==> src/rtl/block_stacker.sv <==
// block_stacker: control core of a stacking game. A block slides left and
// right. Each drop trims the block to the part that overlaps the block below
// it. A drop that overlaps nothing ends the game, and reaching MAX_LEVEL
// placements wins it.
// Optional feature: define BLOCK_STACKER_PERFECT_SNAP_EN to snap a drop that
// lands within one pixel of the block below. A snapped drop keeps the full
// width, and perfect pulses together with done.
module block_stacker #(
  parameter int X_MAX      = 144,
  parameter int INIT_X     = 52,
  parameter int INIT_WIDTH = 40,
  parameter int MAX_LEVEL  = 20
) (
  input  logic       clk,
  input  logic       reset,
  input  logic       drop,
  input  logic [7:0] curr_x,
  output logic       enable_x,
  output logic [7:0] top_x,
  output logic [7:0] top_width,
  output logic [4:0] level,
  output logic       done,
  output logic       perfect,
  output logic       game_over,
  output logic       win
);

  typedef enum logic [2:0] {
    S_MOVE  = 3'd0,
    S_CALC  = 3'd1,
    S_PLACE = 3'd2,
    S_OVER  = 3'd3,
    S_WIN   = 3'd4
  } state_t;

  // The x register may carry positions past X_MAX. Those positions are still
  // legal drops, so X_MAX only has to fit the 8-bit position bus.
  if (X_MAX > 255 || INIT_X > 255 || INIT_WIDTH > 255 || MAX_LEVEL > 31) begin : g_bad_param
    $error("block_stacker: parameter out of range for 8-bit positions / 5-bit level");
  end

  state_t     state_reg;
  logic [7:0] cand_x_reg;
  logic [7:0] new_x_reg;
  logic [7:0] new_w_reg;

  // Overlap arithmetic is done in 9 bits so that x + width cannot wrap.
  logic [8:0] cand9;
  logic [8:0] top9;
  logic [8:0] left9;
  logic [8:0] right9;
  logic [8:0] cand_end9;
  logic [8:0] top_end9;
  logic [7:0] overlap_w;
  logic       miss;
  logic [4:0] level_inc;

  // Compute the overlap of the candidate drop with the top block.
  always_comb begin
    cand9     = {1'b0, cand_x_reg};
    top9      = {1'b0, top_x};
    cand_end9 = cand9 + {1'b0, top_width};
    top_end9  = top9 + {1'b0, top_width};
    left9     = (cand9 > top9) ? cand9 : top9;
    right9    = (cand_end9 < top_end9) ? cand_end9 : top_end9;
    miss      = (right9 <= left9);
    overlap_w = 8'(right9 - left9);
    level_inc = level + 5'd1;
  end

`ifdef BLOCK_STACKER_PERFECT_SNAP_EN
  logic snap;
  logic snap_reg;

  // A drop within one pixel of the top block counts as perfectly aligned.
  always_comb begin
    snap = (cand9 == top9) || (cand9 == top9 + 9'd1) || (cand9 + 9'd1 == top9);
  end
`else
  logic snap;
  assign snap    = 1'b0;
  assign perfect = 1'b0;
`endif

  // Game FSM. All outputs are registered. enable_x follows the MOVE state
  // one cycle late, so the x register freezes right after a drop and restarts
  // one cycle after the placement commits.
  always_ff @(posedge clk) begin
    if (reset) begin
      state_reg  <= S_MOVE;
      cand_x_reg <= 8'd0;
      new_x_reg  <= 8'd0;
      new_w_reg  <= 8'd0;
      top_x      <= 8'(INIT_X);
      top_width  <= 8'(INIT_WIDTH);
      level      <= 5'd0;
      enable_x   <= 1'b1;
      done       <= 1'b0;
      game_over  <= 1'b0;
      win        <= 1'b0;
`ifdef BLOCK_STACKER_PERFECT_SNAP_EN
      snap_reg   <= 1'b0;
      perfect    <= 1'b0;
`endif
    end else begin
      enable_x <= (state_reg == S_MOVE);
      done     <= 1'b0;
`ifdef BLOCK_STACKER_PERFECT_SNAP_EN
      perfect  <= 1'b0;
`endif
      case (state_reg)
        S_MOVE: begin
          if (drop) begin
            cand_x_reg <= curr_x;
            state_reg  <= S_CALC;
          end
        end
        S_CALC: begin
          if (snap) begin
            new_x_reg <= top_x;
            new_w_reg <= top_width;
            state_reg <= S_PLACE;
          end else if (miss) begin
            game_over <= 1'b1;
            state_reg <= S_OVER;
          end else begin
            new_x_reg <= left9[7:0];
            new_w_reg <= overlap_w;
            state_reg <= S_PLACE;
          end
`ifdef BLOCK_STACKER_PERFECT_SNAP_EN
          snap_reg <= snap;
`endif
        end
        S_PLACE: begin
          top_x     <= new_x_reg;
          top_width <= new_w_reg;
          level     <= level_inc;
          done      <= 1'b1;
`ifdef BLOCK_STACKER_PERFECT_SNAP_EN
          perfect   <= snap_reg;
`endif
          if (level_inc == 5'(MAX_LEVEL)) begin
            win       <= 1'b1;
            state_reg <= S_WIN;
          end else begin
            state_reg <= S_MOVE;
          end
        end
        S_OVER:  state_reg <= S_OVER;
        S_WIN:   state_reg <= S_WIN;
        default: state_reg <= S_MOVE;
      endcase
    end
  end

endmodule

==> config.mk <==
export PLATFORM = ihp-sg13g2
export DESIGN_NAME = block_stacker
export DESIGN_NICKNAME = d
export VERILOG_FILES = /design/src/rtl/block_stacker.sv
export SDC_FILE = /design/constraint.sdc
export NUM_CORES = 1
export LEC_CHECK = 0
export ABC_AREA = 0
export BUFFER_PORTS_ARGS = -buffer_cell sg13g2_buf_2
export CORE_MARGIN = 20
export CORE_UTILIZATION = 55
export DETAILED_ROUTE_END_ITERATION = 6
export PLACE_DENSITY = 0.75
export SETUP_SLACK_MARGIN = 0.4
export SKIP_LAST_GASP = 1
export SYNTH_ARGS = -nofsm -noshare
export SYNTH_HDL_FRONTEND = slang
export SYNTH_SLANG_ARGS = --single-unit
==> constraint.sdc <==
create_clock -name clk -period 5.8 [get_ports clk]
set_input_delay 0.29 -clock clk [delete_from_list [all_inputs] [get_ports clk]]
set_output_delay 0.29 -clock clk [all_outputs]
set_load 0.01 [all_outputs]
Yosys cells after proc, flatten, opt, wreduce, memory -nomap -nowiden

Cells that the tools add are included.

Flip-flop bits (word level): 52
Input bits: 11
Output and inout port bits: 26

Add/sub/neg operators: 4
Order comparisons: 3
Eq/ne operators: 6
Muxes and demuxes: 7
Bitwise logic cells: 1
Reduce and logical (&&, ||, !) cells: 5

Operators by type and width:

| kind                                           | number |
|---|---|
| adder 8 x 8 -> 9 bit                           | 2 |
| case mux 3 bit (5 select lines)                | 1 |
| <= comparator 9 x 8 -> 1 bit                   | 1 |
| less-than comparator 9 bit                     | 1 |
| 2-to-1 mux 9 bit                               | 1 |
| greater-than comparator 8 bit                  | 1 |
| 2-to-1 mux 8 bit                               | 1 |
| AND reduction 2 bit                            | 4 |
| subtractor 8 bit                               | 1 |
| == test 3 x 2 -> 1 bit (second input constant) | 2 |
| 2-to-1 mux 3 bit                               | 2 |
| adder 5 x 1 -> 5 bit (second input constant)   | 1 |
| == test 5 bit (second input constant)          | 1 |
| == test 3 x 1 -> 1 bit (second input constant) | 1 |
| == test 3 bit (second input constant)          | 1 |
| zero test 3 bit                                | 1 |
| 2-to-1 mux 1 bit                               | 2 |
| inequality test 2 bit (second input constant)  | 1 |
| inverter 1 bit                                 | 1 |

Depth between registers and ports, before layout

Gate-level depths: netlist (run 1).

Word-level depth: 6
Gate-level depth with buffers: 21

Worst setup path after synthesis (run 1)

OpenSTA, ideal clock, no wires.

Path kind: register -> register
From: register cand_x_reg[0]
To: register new_w_reg[4]
Data arrival time: 2554 ps
Required time: 5678 ps
Slack: 3125 ps
Stages on the path, launching flop included: 21
Path buffers: 5
Cells stage by stage: dfrbpq_1 > buf_16 > a22oi_1 > o21ai_1 > buf_4 > a21oi_2 > a221oi_1 > buf_4 > and2_1 > a221oi_1 > o21ai_1 > a21oi_2 > nor2_2 > buf_8 > mux2_2 > xnor2_1 > nand4_1 > and2_1 > nand2_2 > buf_8 > mux2_1

Cells in the longest elaborated chain, start to end: 6

RTL lines:

| what                                 | RTL line | text |
|---|---|---|
| start: declaration                   | 43       | `logic [7:0] cand_x_reg;` |
| start signal: assignment             | 114      | `cand_x_reg <= curr_x;` |
| adder 8 x 8 -> 9 bit                 | 62       | `cand_end9 = cand9 + {1'b0, top_width};` |
| less-than comparator 9 bit           | 65       | `right9 = (cand_end9 < top_end9) ? cand_end9 : top_end9;` |
| 2-to-1 mux 9 bit                     | 65       |  |
| <= comparator 9 x 8 -> 1 bit         | 66       | `miss = (right9 <= left9);` |
| inverter 1 bit (no source line)      | --       |  |
| AND reduction 2 bit (no source line) | --       |  |
| end signal: assignment               | 121      | `new_w_reg <= top_width;` |
| end signal: assignment               | 128      | `new_w_reg <= overlap_w;` |
| end: declaration                     | 45       | `logic [7:0] new_w_reg;` |

Parallel ways exist; a longest one is shown, timed or not.
A chain may end at the register's enable or synchronous reset.

Worst setup path in the final report (run 1)

From: register top_width[1]
To: register new_w_reg[5]

Cells in the longest elaborated chain, start to end: 6

RTL lines:

| what                                    | RTL line | text |
|---|---|---|
| start: declaration                      | 20       | `output logic [7:0] top_width,` |
| start signal: assignment                | 95       | `top_width <= 8'(INIT_WIDTH);` |
| start signal: assignment                | 137      | `top_width <= new_w_reg;` |
| adder 8 x 8 -> 9 bit (on tied branches) | 62, 63   |  |
| less-than comparator 9 bit              | 65       |  |
| 2-to-1 mux 9 bit (*)                    | 65       |  |
| <= comparator 9 x 8 -> 1 bit            | 66       |  |
| inverter 1 bit (no source line)         | --       |  |
| AND reduction 2 bit (no source line)    | --       |  |

Every way passes the cells marked *; elsewhere a longest branch is shown, timed or not.

==> results of run 1 <==
cell usage in the layout (no fill, tap or decap), types with 14 or more instances in the layout:
master	count
nand3_1	27
dfrbpq_1	52
buf_2	35
xnor2_1	29
nand2b_1	16
nor2b_1	19
mux2_1	14
a21o_1	14
o21ai_1	46
and2_1	20
a221oi_1	16
buf_1	46
tiehi	52
nor3_1	26
inv_1	27
a21oi_1	59
nor2_1	48
nand2_1	92
per-layer routing:
layer | vias up | wire [um] | share of wire (%) | track usage [%]
Metal4 | 4 | 1130 | 6.2 | 0.708
Metal3 | 179 | 8090 | 44 | 15.0
Metal1 | 2360 | - | - | -
Metal5 | - | 19 | 0.10 | 0
Metal2 | 2160 | 8960 | 49 | 23.1
power by group through the flow:
stage / sequential [mW] / combinational, mW / clock [mW]
2_1_floorplan: 0.567 / 0.419 / 0
3_3_place_gp: 0.577 / 0.482 / 0
3_5_place_dp: 0.579 / 0.493 / 0
4_1_cts: 0.571 / 0.497 / 0.143
5_1_grt: 0.575 / 0.548 / 0.155
6_report: 0.571 / 0.506 / 0.141
final timing paths:
path | slack, ns | cells after the start | start | endpoint
setup / recovery | 2.03 | 17 | top_width[1]$_SDFFE_PP0P_ | new_w_reg[5]$_SDFFE_PP0P_
hold / removal | 0.22 | 2 | reset | cand_x_reg[1]$_SDFFE_PP0P_
setup reg to reg | 2.03 | 17 | top_width[1]$_SDFFE_PP0P_ | new_w_reg[5]$_SDFFE_PP0P_
hold reg to reg | 0.30 | 2 | new_x_reg[3]$_SDFFE_PP0P_ | new_x_reg[3]$_SDFFE_PP0P_
cells by family after synthesis:
kind of cell	share of synthesized area, %
multiplexers	3.30
buffers and inverters	8.24
other	0.175
flip-flops	30.7
XOR/XNOR	7.34
AND/OR/NAND/NOR	31.9
AO/OA/AOI/OAI	18.4
critical path: cells and delay by family, from the launching register on:
kind            cells  cell delay (ns)
compound gates      6             1.55
buf+inv             2             0.36
flops               1             0.25
mux                 2             0.42
simple gates        7             1.06
metrics by stage:
stage	setup WS (ns)	power [mW]	area, sq um	cells
finish	2.03	1.22	8930	733
global route	1.80	1.28	8930	733
CTS	2.14	1.21	8930	733
detailed placement	2.16	1.07	8780	720
global placement	2.36	1.06	8780	720
floorplan	3.12	0.986	8680	692
synthesized netlist by cell type:
master / n / area (sq um)
mux2_1: 14 / 254
a21oi_2: 4 / 58.1
o21ai_1: 46 / 417
mux2_2: 1 / 20.0
buf_1: 28 / 203
nor2_1: 48 / 348
dfrbpq_1: 52 / 2550
nor4_1: 10 / 109
xor2_1: 13 / 189
buf_16: 1 / 45.4
inv_2: 1 / 7.26
tiehi: 1 / 7.26
or2_1: 13 / 118
buf_8: 4 / 94.3
or2_2: 1 / 10.9
a21o_1: 14 / 178
tielo: 1 / 7.26
nand4_1: 8 / 87.1
nor4_2: 3 / 65.3
nand2_2: 4 / 43.5
a22oi_1: 10 / 108
nand2b_1: 16 / 145
nand3_1: 27 / 245
or3_1: 6 / 76.2
and4_1: 1 / 14.5
buf_2: 15 / 136
nor2_2: 2 / 21.8
xnor2_1: 29 / 421
and3_1: 1 / 12.7
inv_1: 23 / 125
nor2b_1: 19 / 172
nor3_1: 26 / 236
a221oi_1: 16 / 232
or4_1: 2 / 29.0
nand2_1: 92 / 668
a21oi_1: 59 / 535
nand3b_1: 5 / 63.5
and2_1: 20 / 181
buf_4: 5 / 72.6
area by class of cell:
type | count | area (sq um) | area share (%)
multi-input cells | 510 | 5060 | 56.7
flip-flops and latches | 52 | 2550 | 28.5
repair buffers | 81 | 651 | 7.30
tie cells | 53 | 385 | 4.31
inverters | 24 | 132 | 1.48
clock buffers | 9 | 131 | 1.46
clock inverters | 4 | 21.8 | 0.244
==> summary.txt, run 1 <==
STA
  • Least-Margin Pin Slew: 0.653 ns
  • Max Clk Rate: 0.266 GHz
  • Final hold violation count: 0
  • Final Max Tran Viols: 0
  • Final period util: 64.9%
  • Unrepaired setup endpoints after global routing: false
  • Max-fanout violation count: 0
  • Endpoints failing setup: 0
  • Final min period: 3.77 ns
  • Slew headroom: 74.0%
  • Hold slack: 0.218 ns
  • Setup TNS: 0 ns
  • Clock Skew: 0.0116 ns

GRT
  • GR Util All Layers: 9.46%
  • Vias in the first global route: 4606
  • Initial antenna violation count: 0
  • Largest net degree at the start of global routing: 9
  • First-pass GRT wire length: 29200 um
  • GRT overflow: 0

Placed design
  • Final HPWL DP: 15000 um
  • GPL Wtd Cong: 0.525
  • Input/output buffers: 35

Clock tree
  • Max clock buf depth: 2
  • Hold buffers post-CTS: 0
  • Root Buffer: buf_4
  • CTS tree: built
  • # clock sinks: 52
  • Num CTS Buffers: 9
  • Worst-path clk slew: 0.06 ns
  • Post_cts resized: 0
  • CTS H-tree lvls: 3
  • Setup repair bufs after CTS: 0
  • Clock Latency Late Sink: 0.24 ns

Yosys
  • Seq cells post-synth: 52
  • YS warnings: 1
  • Mapped Area: 0.00831 sq mm
  • Syn Area/Cell: 13.0 sq um
  • Synth unique cells: 39
  • Mapped Cells: 641
  • Seq/Total Area, Yosys: 30.7%

Routing
  • Total routed wirelength: 18200 um
  • DR iter-0 viols: 254
  • DR DRC count: 0
  • Drt first pass iters: 4
  • Vias per cell: 6.42
  • Antenna viol nets, final: 0
  • Wire per inst: 24.8 um
  • Routed via count: 4703

Worst setup path
  • Critical-path top delay cell: a221oi_1
  • Worst Path Arrival: 3.88 ns
  • CP endpoint kind: flip-flop
  • Startpoint types: flip-flop
  • CP Max Fanout: 8
  • Critical path, cell by cell: a22oi_1, o21ai_1, a21oi_2, a221oi_1, nand2b_1, a221oi_1, nand2_1, nor2_2, nor2_2, buf_1, mux2_1, nand3b_1, nand2_2, a21o_1, buf_1, nand2_2, mux2_1
  • WS Path Type: reg2reg
  • CP peak stage delay: 0.46 ns
  • CP required: 5.91 ns

Final layout
  • P&R area growth vs syn: 7.49%
  • Layout Utilization: 62.3%
  • Fraction of layout cells with a size suffix above 1: 8.19%
  • Ant diodes: 0
  • # fillers: 809
  • Nets: 742

Die
  • Initial core utilization: 57.9%
  • Top Ports: 37
  • Die area: 0.0265 sq mm
  • Tap Count: 0
  • Die Width: 163 um
  • Chip height: 163 um
  • Area of the core: 0.0143 sq mm
  • Num rows: 31

Pwr
  • Net Sw Frac: 33.3%
  • Leak: 366 nW
  • Power Dens Cells: 136 mW/mm^2
  • Seq pwr share: 46.9%
  • Internal Power: 0.812 mW
  • Max VDD drop: 1.43 mV
  • Gate power share: 41.5%
  • Clk network pwr share: 11.6%
  • Psw: 0.406 mW

Run status
  • Outcome: finished clean

Run
  • Max-cap viol count: 0

Worst hold path
  • Min-delay worst type: in2reg
No activity file was read; power rests on OpenSTA's default activity.
==> run 2: changes to the inputs <==
- ABC_AREA: 0 -> 1
- PLACE_DENSITY: 0.75 -> 0.77
- clock period: 5.8 -> 3.7 ns (I/O delays scaled with it)
==> run 2 against run 1 <==
Net effect: area after synthesis shrank 20%; core utilization grew 5.6 points; setup slack lost 1.4 ns; register-to-register slack lost 1.4 ns; hold slack lost 0.072 ns; critical path depth grew 17; clock skew shrank 0.0035 ns; die area shrank 15%.
==> summary.txt, run 2 <==
Die
  • Area of the core: 0.0116 sq mm (-19%)
  • Chip height: 150 um (-8.1%)
  • Top Ports: 37 (unchanged)
  • Die Width: 150 um (-8.1%)
  • Initial core utilization: 57.2% (-0.69 points)
  • Num rows: 28 (-9.7%)
  • Die area: 0.0224 sq mm (-15%)
  • Tap Count: 0 (unchanged)

Yosys
  • Seq/Total Area, Yosys: 38.4% (+7.8 points)
  • Seq cells post-synth: 52 (unchanged)
  • Syn Area/Cell: 13.3 sq um (+2.7%)
  • Commonest cells post-synth: 99 x nand2_1, 52 x dfrbpq_1, 51 x inv_1, 38 x nand2_2, 38 x o21ai_1
  • Primary FF master, synth: dfrbpq_1
  • Mapped Area: 0.00663 sq mm (-20%)
  • YS warnings: 1 (unchanged)
  • Mapped Cells: 498 (-22%)
  • Synth unique cells: 28 (-28%)
  • Top post-synthesis cells by area: dfrbpq_1 38%, nand2_1 11%, nand2_2 6.2%
  • Count leader, synth: nand2_1
  • Top cell type by total area after synthesis: dfrbpq_1
  • Top-area cell type share of the netlist area: 38.4% (+7.8 points)

Final layout
  • Nets: 665 (-10%)
  • Leading cell type in the layout, fill and taps excluded: nand2_1
  • Most frequent cells in the layout: 99 x nand2_1, 76 x buf_1, 55 x inv_1
  • Fraction of layout cells with a size suffix above 1: 18.8% (+11 points)
  • Post-route cell area: 0.00786 sq mm (-12%)
  • P&R area growth vs syn: 18.5%
  • Ant diodes: 0 (unchanged)

GRT
  • GRT overflow: 0 (unchanged)
  • Vias in the first global route: 3306 (-28%)
  • Initial antenna violation count: 0 (unchanged)
  • Largest net degree at the start of global routing: 9 (unchanged)
  • GR Util All Layers: 7.91% (-1.6 points)
  • First-pass GRT wire length: 19900 um (-32%)

Clock tree
  • Max clock buf depth: 2 (unchanged)
  • Num CTS Buffers: 9 (unchanged)
  • CTS H-tree lvls: 3 (unchanged)
  • Worst-path clk slew: 0.05 ns (about the same)
  • Clock Latency Late Sink: 0.24 ns (about the same)
  • CTS tree: built
  • Root Buffer: buf_4
  • # clock sinks: 52 (unchanged)

Routing
  • Total routed wirelength: 13500 um (-26%)
  • Metal4 Wirelength: 804 um (-29%)
  • WL Metal2: 7410 um (-17%)
  • Routed via count: 3599 (-23%)
  • Antenna viol nets, final: 0 (unchanged)
  • Wire per inst: 20.5 um (-17%)
  • DR iter-0 viols: 220 (-13%)
  • Vias per cell: 5.49 (-14%)
  • DR DRC count: 0 (unchanged)
  • Metal3 WL: 5250 um (-35%)
  • Drt first pass iters: 4 (unchanged)

STA
  • Clock Skew: 0.00808 ns (-0.00353 ns)
  • Unrepaired setup endpoints after global routing: true
  • Final period util: 83.3% (+18 points)
  • Final hold violation count: 0 (unchanged)
  • Setup TNS: 0 ns (unchanged)
  • Endpoints failing setup: 0 (unchanged)
  • Final Max Tran Viols: 0 (unchanged)
  • Max-fanout violation count: 0 (unchanged)
  • Least-Margin Pin Slew: 0.296 ns (-0.357 ns)
  • Max Clk Rate: 0.324 GHz (+22%)
  • Final min period: 3.08 ns (-0.683 ns)
  • Hold slack: 0.145 ns (-0.0723 ns)
  • Slew headroom: 88.2% (+14 points)

Worst setup path
  • CP required: 3.83 ns (-2.08 ns)
  • Worst Path Arrival: 3.21 ns (-0.67 ns)
  • Startpoint types: flip-flop
  • CP Max Fanout: 7 (-1)
  • WS Path Type: reg2reg
  • CP endpoint kind: flip-flop
  • Critical-path top delay cell: dfrbpq_2
  • CP peak stage delay: 0.24 ns (-0.22 ns)
  • Crit-path most repeated cell: nand2_2

Placed design
  • GPL Wtd Cong: 0.474 (-9.6%)
  • Final HPWL DP: 10200 um (-32%)
  • Input/output buffers: 35 (unchanged)
  • Dpl cell area: 0.00721 sq mm (-18%)

Run status
  • Outcome: finished clean

Run
  • Max-cap viol count: 0 (unchanged)

Worst hold path
  • Min-delay worst type: in2reg
==> run 2: cell types whose count changed after synthesis, sizes merged, moves of 16 or more <==
cell	before	now
inv	24	52
a221oi	16	0
and2	20	1
a21oi	63	36
nor3	26	8
nand2	96	137
buf	53	24
==> run 2: worst paths after layout <==
kind                              from                          to  slack, ns  cells after the start
min reg2reg  new_x_reg[3]$_SDFFE_PP0P_       top_x[3]$_SDFFE_PP0P_       0.29                      2
max reg2reg  top_width[0]$_SDFFE_PP0P_   new_w_reg[6]$_SDFFE_PP0P_       0.62                     34
min                          curr_x[1]  cand_x_reg[1]$_SDFFE_PP0P_       0.15                      3
max          top_width[0]$_SDFFE_PP0P_   new_w_reg[6]$_SDFFE_PP0P_       0.62                     34
==> run 2: cells by family (layout without fill, tap and decap cells) <==
group                  count (synthesis)  after routing  synth area share [%]
flip-flops                            52             52                  38.4
other                                  2             53                 0.219
XOR/XNOR                              41             41                  8.98
AO/OA/AOI/OAI                         75             75                  10.3
AND/OR/NAND/NOR                      252            252                  33.3
buffers and inverters                 76            183                  8.79
==> run 2: metrics by stage <==
stage | setup slack, ns | util [%] | instances
finish | 0.618 | 67.8 | 656
detailed placement | 0.319 | 62.3 | 587
global placement | 0.482 | 62.3 | 587
global route | 0.357 | 67.8 | 656
CTS | 0.415 | 63.9 | 602
floorplan | 1.06 | - | 549
==> run 2: worst max-delay path: cells and delay by family (launching register included) <==
kind,cells,cell delay [ns]
AND/OR/NAND/NOR,25,1.68
buffers and inverters,6,0.72
flip-flops,1,0.24
XOR/XNOR,1,0.14
AO/OA/AOI/OAI,2,0.22
==> run 2: cell type report <==
cell class	count	area, sq um
fill	612	3730
multi-input combinational	368	3490
sequential	52	2560
timing repair buffer	118	987
tie	53	385
inverter	52	285
clock buffer	9	131
clock inverter	4	21.8
==> run 2: metal layers <==
layer,up-vias,track usage [%],share of wire [%]
Metal1,1871,-,-
Metal2,1620,21.4,55
Metal3,108,11.3,39
Metal4,0,0.188,6.0
Metal5,-,0,0
==> run 2: timing repair <==
item / CTS / global route
setup buffers: 2 / 54
endpoints found under the setup margin: 15 / 18
pin swaps: 0 / 6
gates resized for setup: 6 / 13
endpoints found under the hold margin: 0 / 0
hold buffers: 0 / 0
Power of run 2 is not shown: default switching activity piles up to over one toggle a cycle in this logic, so the estimate is an artifact.
==> run 3: changes to the inputs <==
- PLACE_DENSITY: 0.77 -> 0.8
- clock period: 3.7 -> 2.49 ns (I/O delays scaled with it)
==> run 3 against run 2 <==
Net effect: critical path type unchanged; cell area up 7.5%; clock skew up 0.0020 ns; via count up 5.7%; sequential share of layout area down 2.3 points; non-clock buffer count up 61; core utilization up 5.1 points; hold slack worse by 0.059 ns; the run now ends with negative setup slack unresolved; final cell count up 9.8%; die area unchanged; critical path depth up 1; first-iteration DRC count up 59%.
==> summary.txt, run 3 (same netlist as run 2, synthesis figures left out) <==
Worst setup path
  • CP endpoint kind: flip-flop
  • Worst-case reg-to-reg path depth: 35 (+2.9%)
  • Crit-path most repeated cell: nand2_2
  • RR Endpoint: new_w_reg[7]$_SDFFE_PP0P_
  • RR Startpoint: top_width[0]$_SDFFE_PP0P_
  • Critical-path top delay cell: dfrbpq_2
  • CP required: 2.62 ns (-1.21 ns)
  • CP Max Fanout: 6 (-1)
  • Reg2Reg Setup Slack: -0.43 ns (-1.05 ns)
  • WS Path Type: reg2reg
  • CP peak stage delay: 0.22 ns (-0.02 ns)
  • Startpoint types: flip-flop
  • Worst Path Arrival: 3.05 ns (-0.16 ns)

Final layout
  • Ant diodes: 0 (unchanged)
  • Post-route cell area: 0.00845 sq mm (+7.5%)
  • Final std cells w/o fill: 720 (+9.8%)
  • Fraction of layout cells with a size suffix above 1: 20.3% (+1.5 points)
  • P&R area growth vs syn: 27.4%
  • Most frequent cells in the layout: 130 x buf_1, 92 x nand2_1, 55 x inv_1
  • Nets: 726 (+9.2%)
  • Leading cell type in the layout, fill and taps excluded: buf_1
  • Layout Utilization: 72.9% (+5.1 points)

GRT
  • Largest net degree at the start of global routing: 9 (unchanged)
  • Initial antenna violation count: 0 (unchanged)
  • GR Util All Layers: 8.83% (+0.92 points)
  • First-pass GRT wire length: 22300 um (+12%)
  • GRT overflow: 0 (unchanged)
  • Vias in the first global route: 3671 (+11%)

Placed design
  • GPL Wtd Cong: 0.483 (+1.9%)
  • Cells after DPL: 686 (+17%)
  • Dpl cell area: 0.00801 sq mm (+11%)
  • Final HPWL DP: 11300 um (+10%)
  • Pre-CTS setup slack: -0.378 ns (-0.697 ns)
  • Input/output buffers: 35 (unchanged)

STA
  • Least-Margin Pin Slew: 0.488 ns (+0.192 ns)
  • Final min period: 2.92 ns (-0.163 ns)
  • Unrepaired setup endpoints after global routing: true
  • Clock Skew: 0.0101 ns (+0.00203 ns)
  • Final WS setup: -0.429 ns (-1.05 ns)
  • Final Max Tran Viols: 0 (unchanged)
  • Final period util: 117% (+34 points)
  • Endpoints failing setup: 18 (+18)
  • Max-fanout violation count: 0 (unchanged)
  • Max Clk Rate: 0.343 GHz (+5.6%)
  • Final hold violation count: 0 (unchanged)
  • Slew headroom: 80.5% (-7.6 points)

Routing
  • Vias per cell: 5.28 (-3.7%)
  • Routed via count: 3803 (+5.7%)
  • Drt first pass iters: 4 (unchanged)
  • DR DRC count: 0 (unchanged)
  • Wire per inst: 20.0 um (-2.4%)
  • Total routed wirelength: 14400 um (+7.2%)
  • DR iter-0 viols: 349 (+59%)
  • Antenna viol nets, final: 0 (unchanged)

Clock tree
  • CTS H-tree lvls: 3 (unchanged)
  • Hold buffers post-CTS: 0 (unchanged)
  • Clock Latency Late Sink: 0.24 ns (about the same)
  • Root Buffer: buf_4
  • Max clock buf depth: 2 (unchanged)
  • CTS tree: built
  • Num CTS Buffers: 9 (unchanged)
  • # clock sinks: 52 (unchanged)
  • Worst-path clk slew: 0.05 ns (about the same)

Worst hold path
  • Min-delay src: curr_x[1]
  • Sink of the worst hold path: cand_x_reg[1]$_SDFFE_PP0P_
  • Min-delay worst type: in2reg
  • Cells on Worst Hold Path: 3 (unchanged)

Die
  • Top Ports: 37 (unchanged)
  • Num rows: 28 (unchanged)
  • Initial core utilization: 57.2% (unchanged)
  • Die area: 0.0224 sq mm (unchanged)
  • Die Width: 150 um (unchanged)
  • Chip height: 150 um (unchanged)
  • Tap Count: 0 (unchanged)
  • Area of the core: 0.0116 sq mm (unchanged)

Run status
  • Outcome: finished, violations left
  • Failing checks: negative setup slack

Run
  • Max-cap viol count: 0 (unchanged)
[run 3: cell count changes in the layout (fill, tap and decap cells not counted), moves of 5 or more]
cell and delta:
buf_1 +54, buf_2 +6, nand2_1 -7, nand2_2 +7, nor2_1 -5, nor2_2 +5
[run 3: what timing repair did]
item,in CTS,in global routing
endpoints found under the setup margin,18,18
resized for setup,11,14
pin swaps,22,17
hold endpoints to repair,0,0
setup buffers,14,4
[run 3: stage by stage]
stage	hold slack, ns	setup TNS (ns)
after floorplan	0.265	-1.15
after global placement	0.273	-3.78
after detailed placement	0.290	-6.19
after CTS	0.0702	-5.44
after global routing	0.0591	-11.89
final	0.0866	-6.79
[run 3: critical path: cells and delay by family (launching register included)]
family / cells / cell delay [ns]
flip-flops: 1 / 0.22
buffers and inverters: 2 / 0.24
AO/OA/AOI/OAI: 1 / 0.16
AND/OR/NAND/NOR: 31 / 2.05
XOR/XNOR: 1 / 0.13
[run 3: how the worst max path moves through the flow]
stage                     slack [ns]  cells after the start                        end                  startpoint
final                          -0.43                     35  new_w_reg[7]$_SDFFE_PP0P_   top_width[0]$_SDFFE_PP0P_
after global routing           -0.71                     35  new_w_reg[7]$_SDFFE_PP0P_   top_width[0]$_SDFFE_PP0P_
after CTS                      -0.35                     35  new_x_reg[7]$_SDFFE_PP0P_   top_width[0]$_SDFFE_PP0P_
after detailed placement       -0.38                     33  new_w_reg[6]$_SDFFE_PP0P_  cand_x_reg[1]$_SDFFE_PP0P_
after global placement         -0.23                     33  new_w_reg[6]$_SDFFE_PP0P_   top_width[1]$_SDFFE_PP0P_
after floorplan                 -0.1                     37  new_w_reg[2]$_SDFFE_PP0P_   top_width[1]$_SDFFE_PP0P_
[run 3: final cells by class]
class	count	area, sq um
inverters	52	285
fillers	559	3140
flip-flops and latches	52	2550
repair buffers	179	1500
clock buffers	12	152
tie cells	53	385
clock inverters	4	21.8
multi-input cells	368	3550
[run 3: metal layers]
| layer | wire [um] | track usage, % |
|---|---|---|
| Metal2 | 8030 | 24.3 |
| Metal5 | 6 | 0 |
| Metal3 | 5340 | 12.1 |
| Metal4 | 1050 | 0.418 |
Power of run 3 is left out for the same reason.
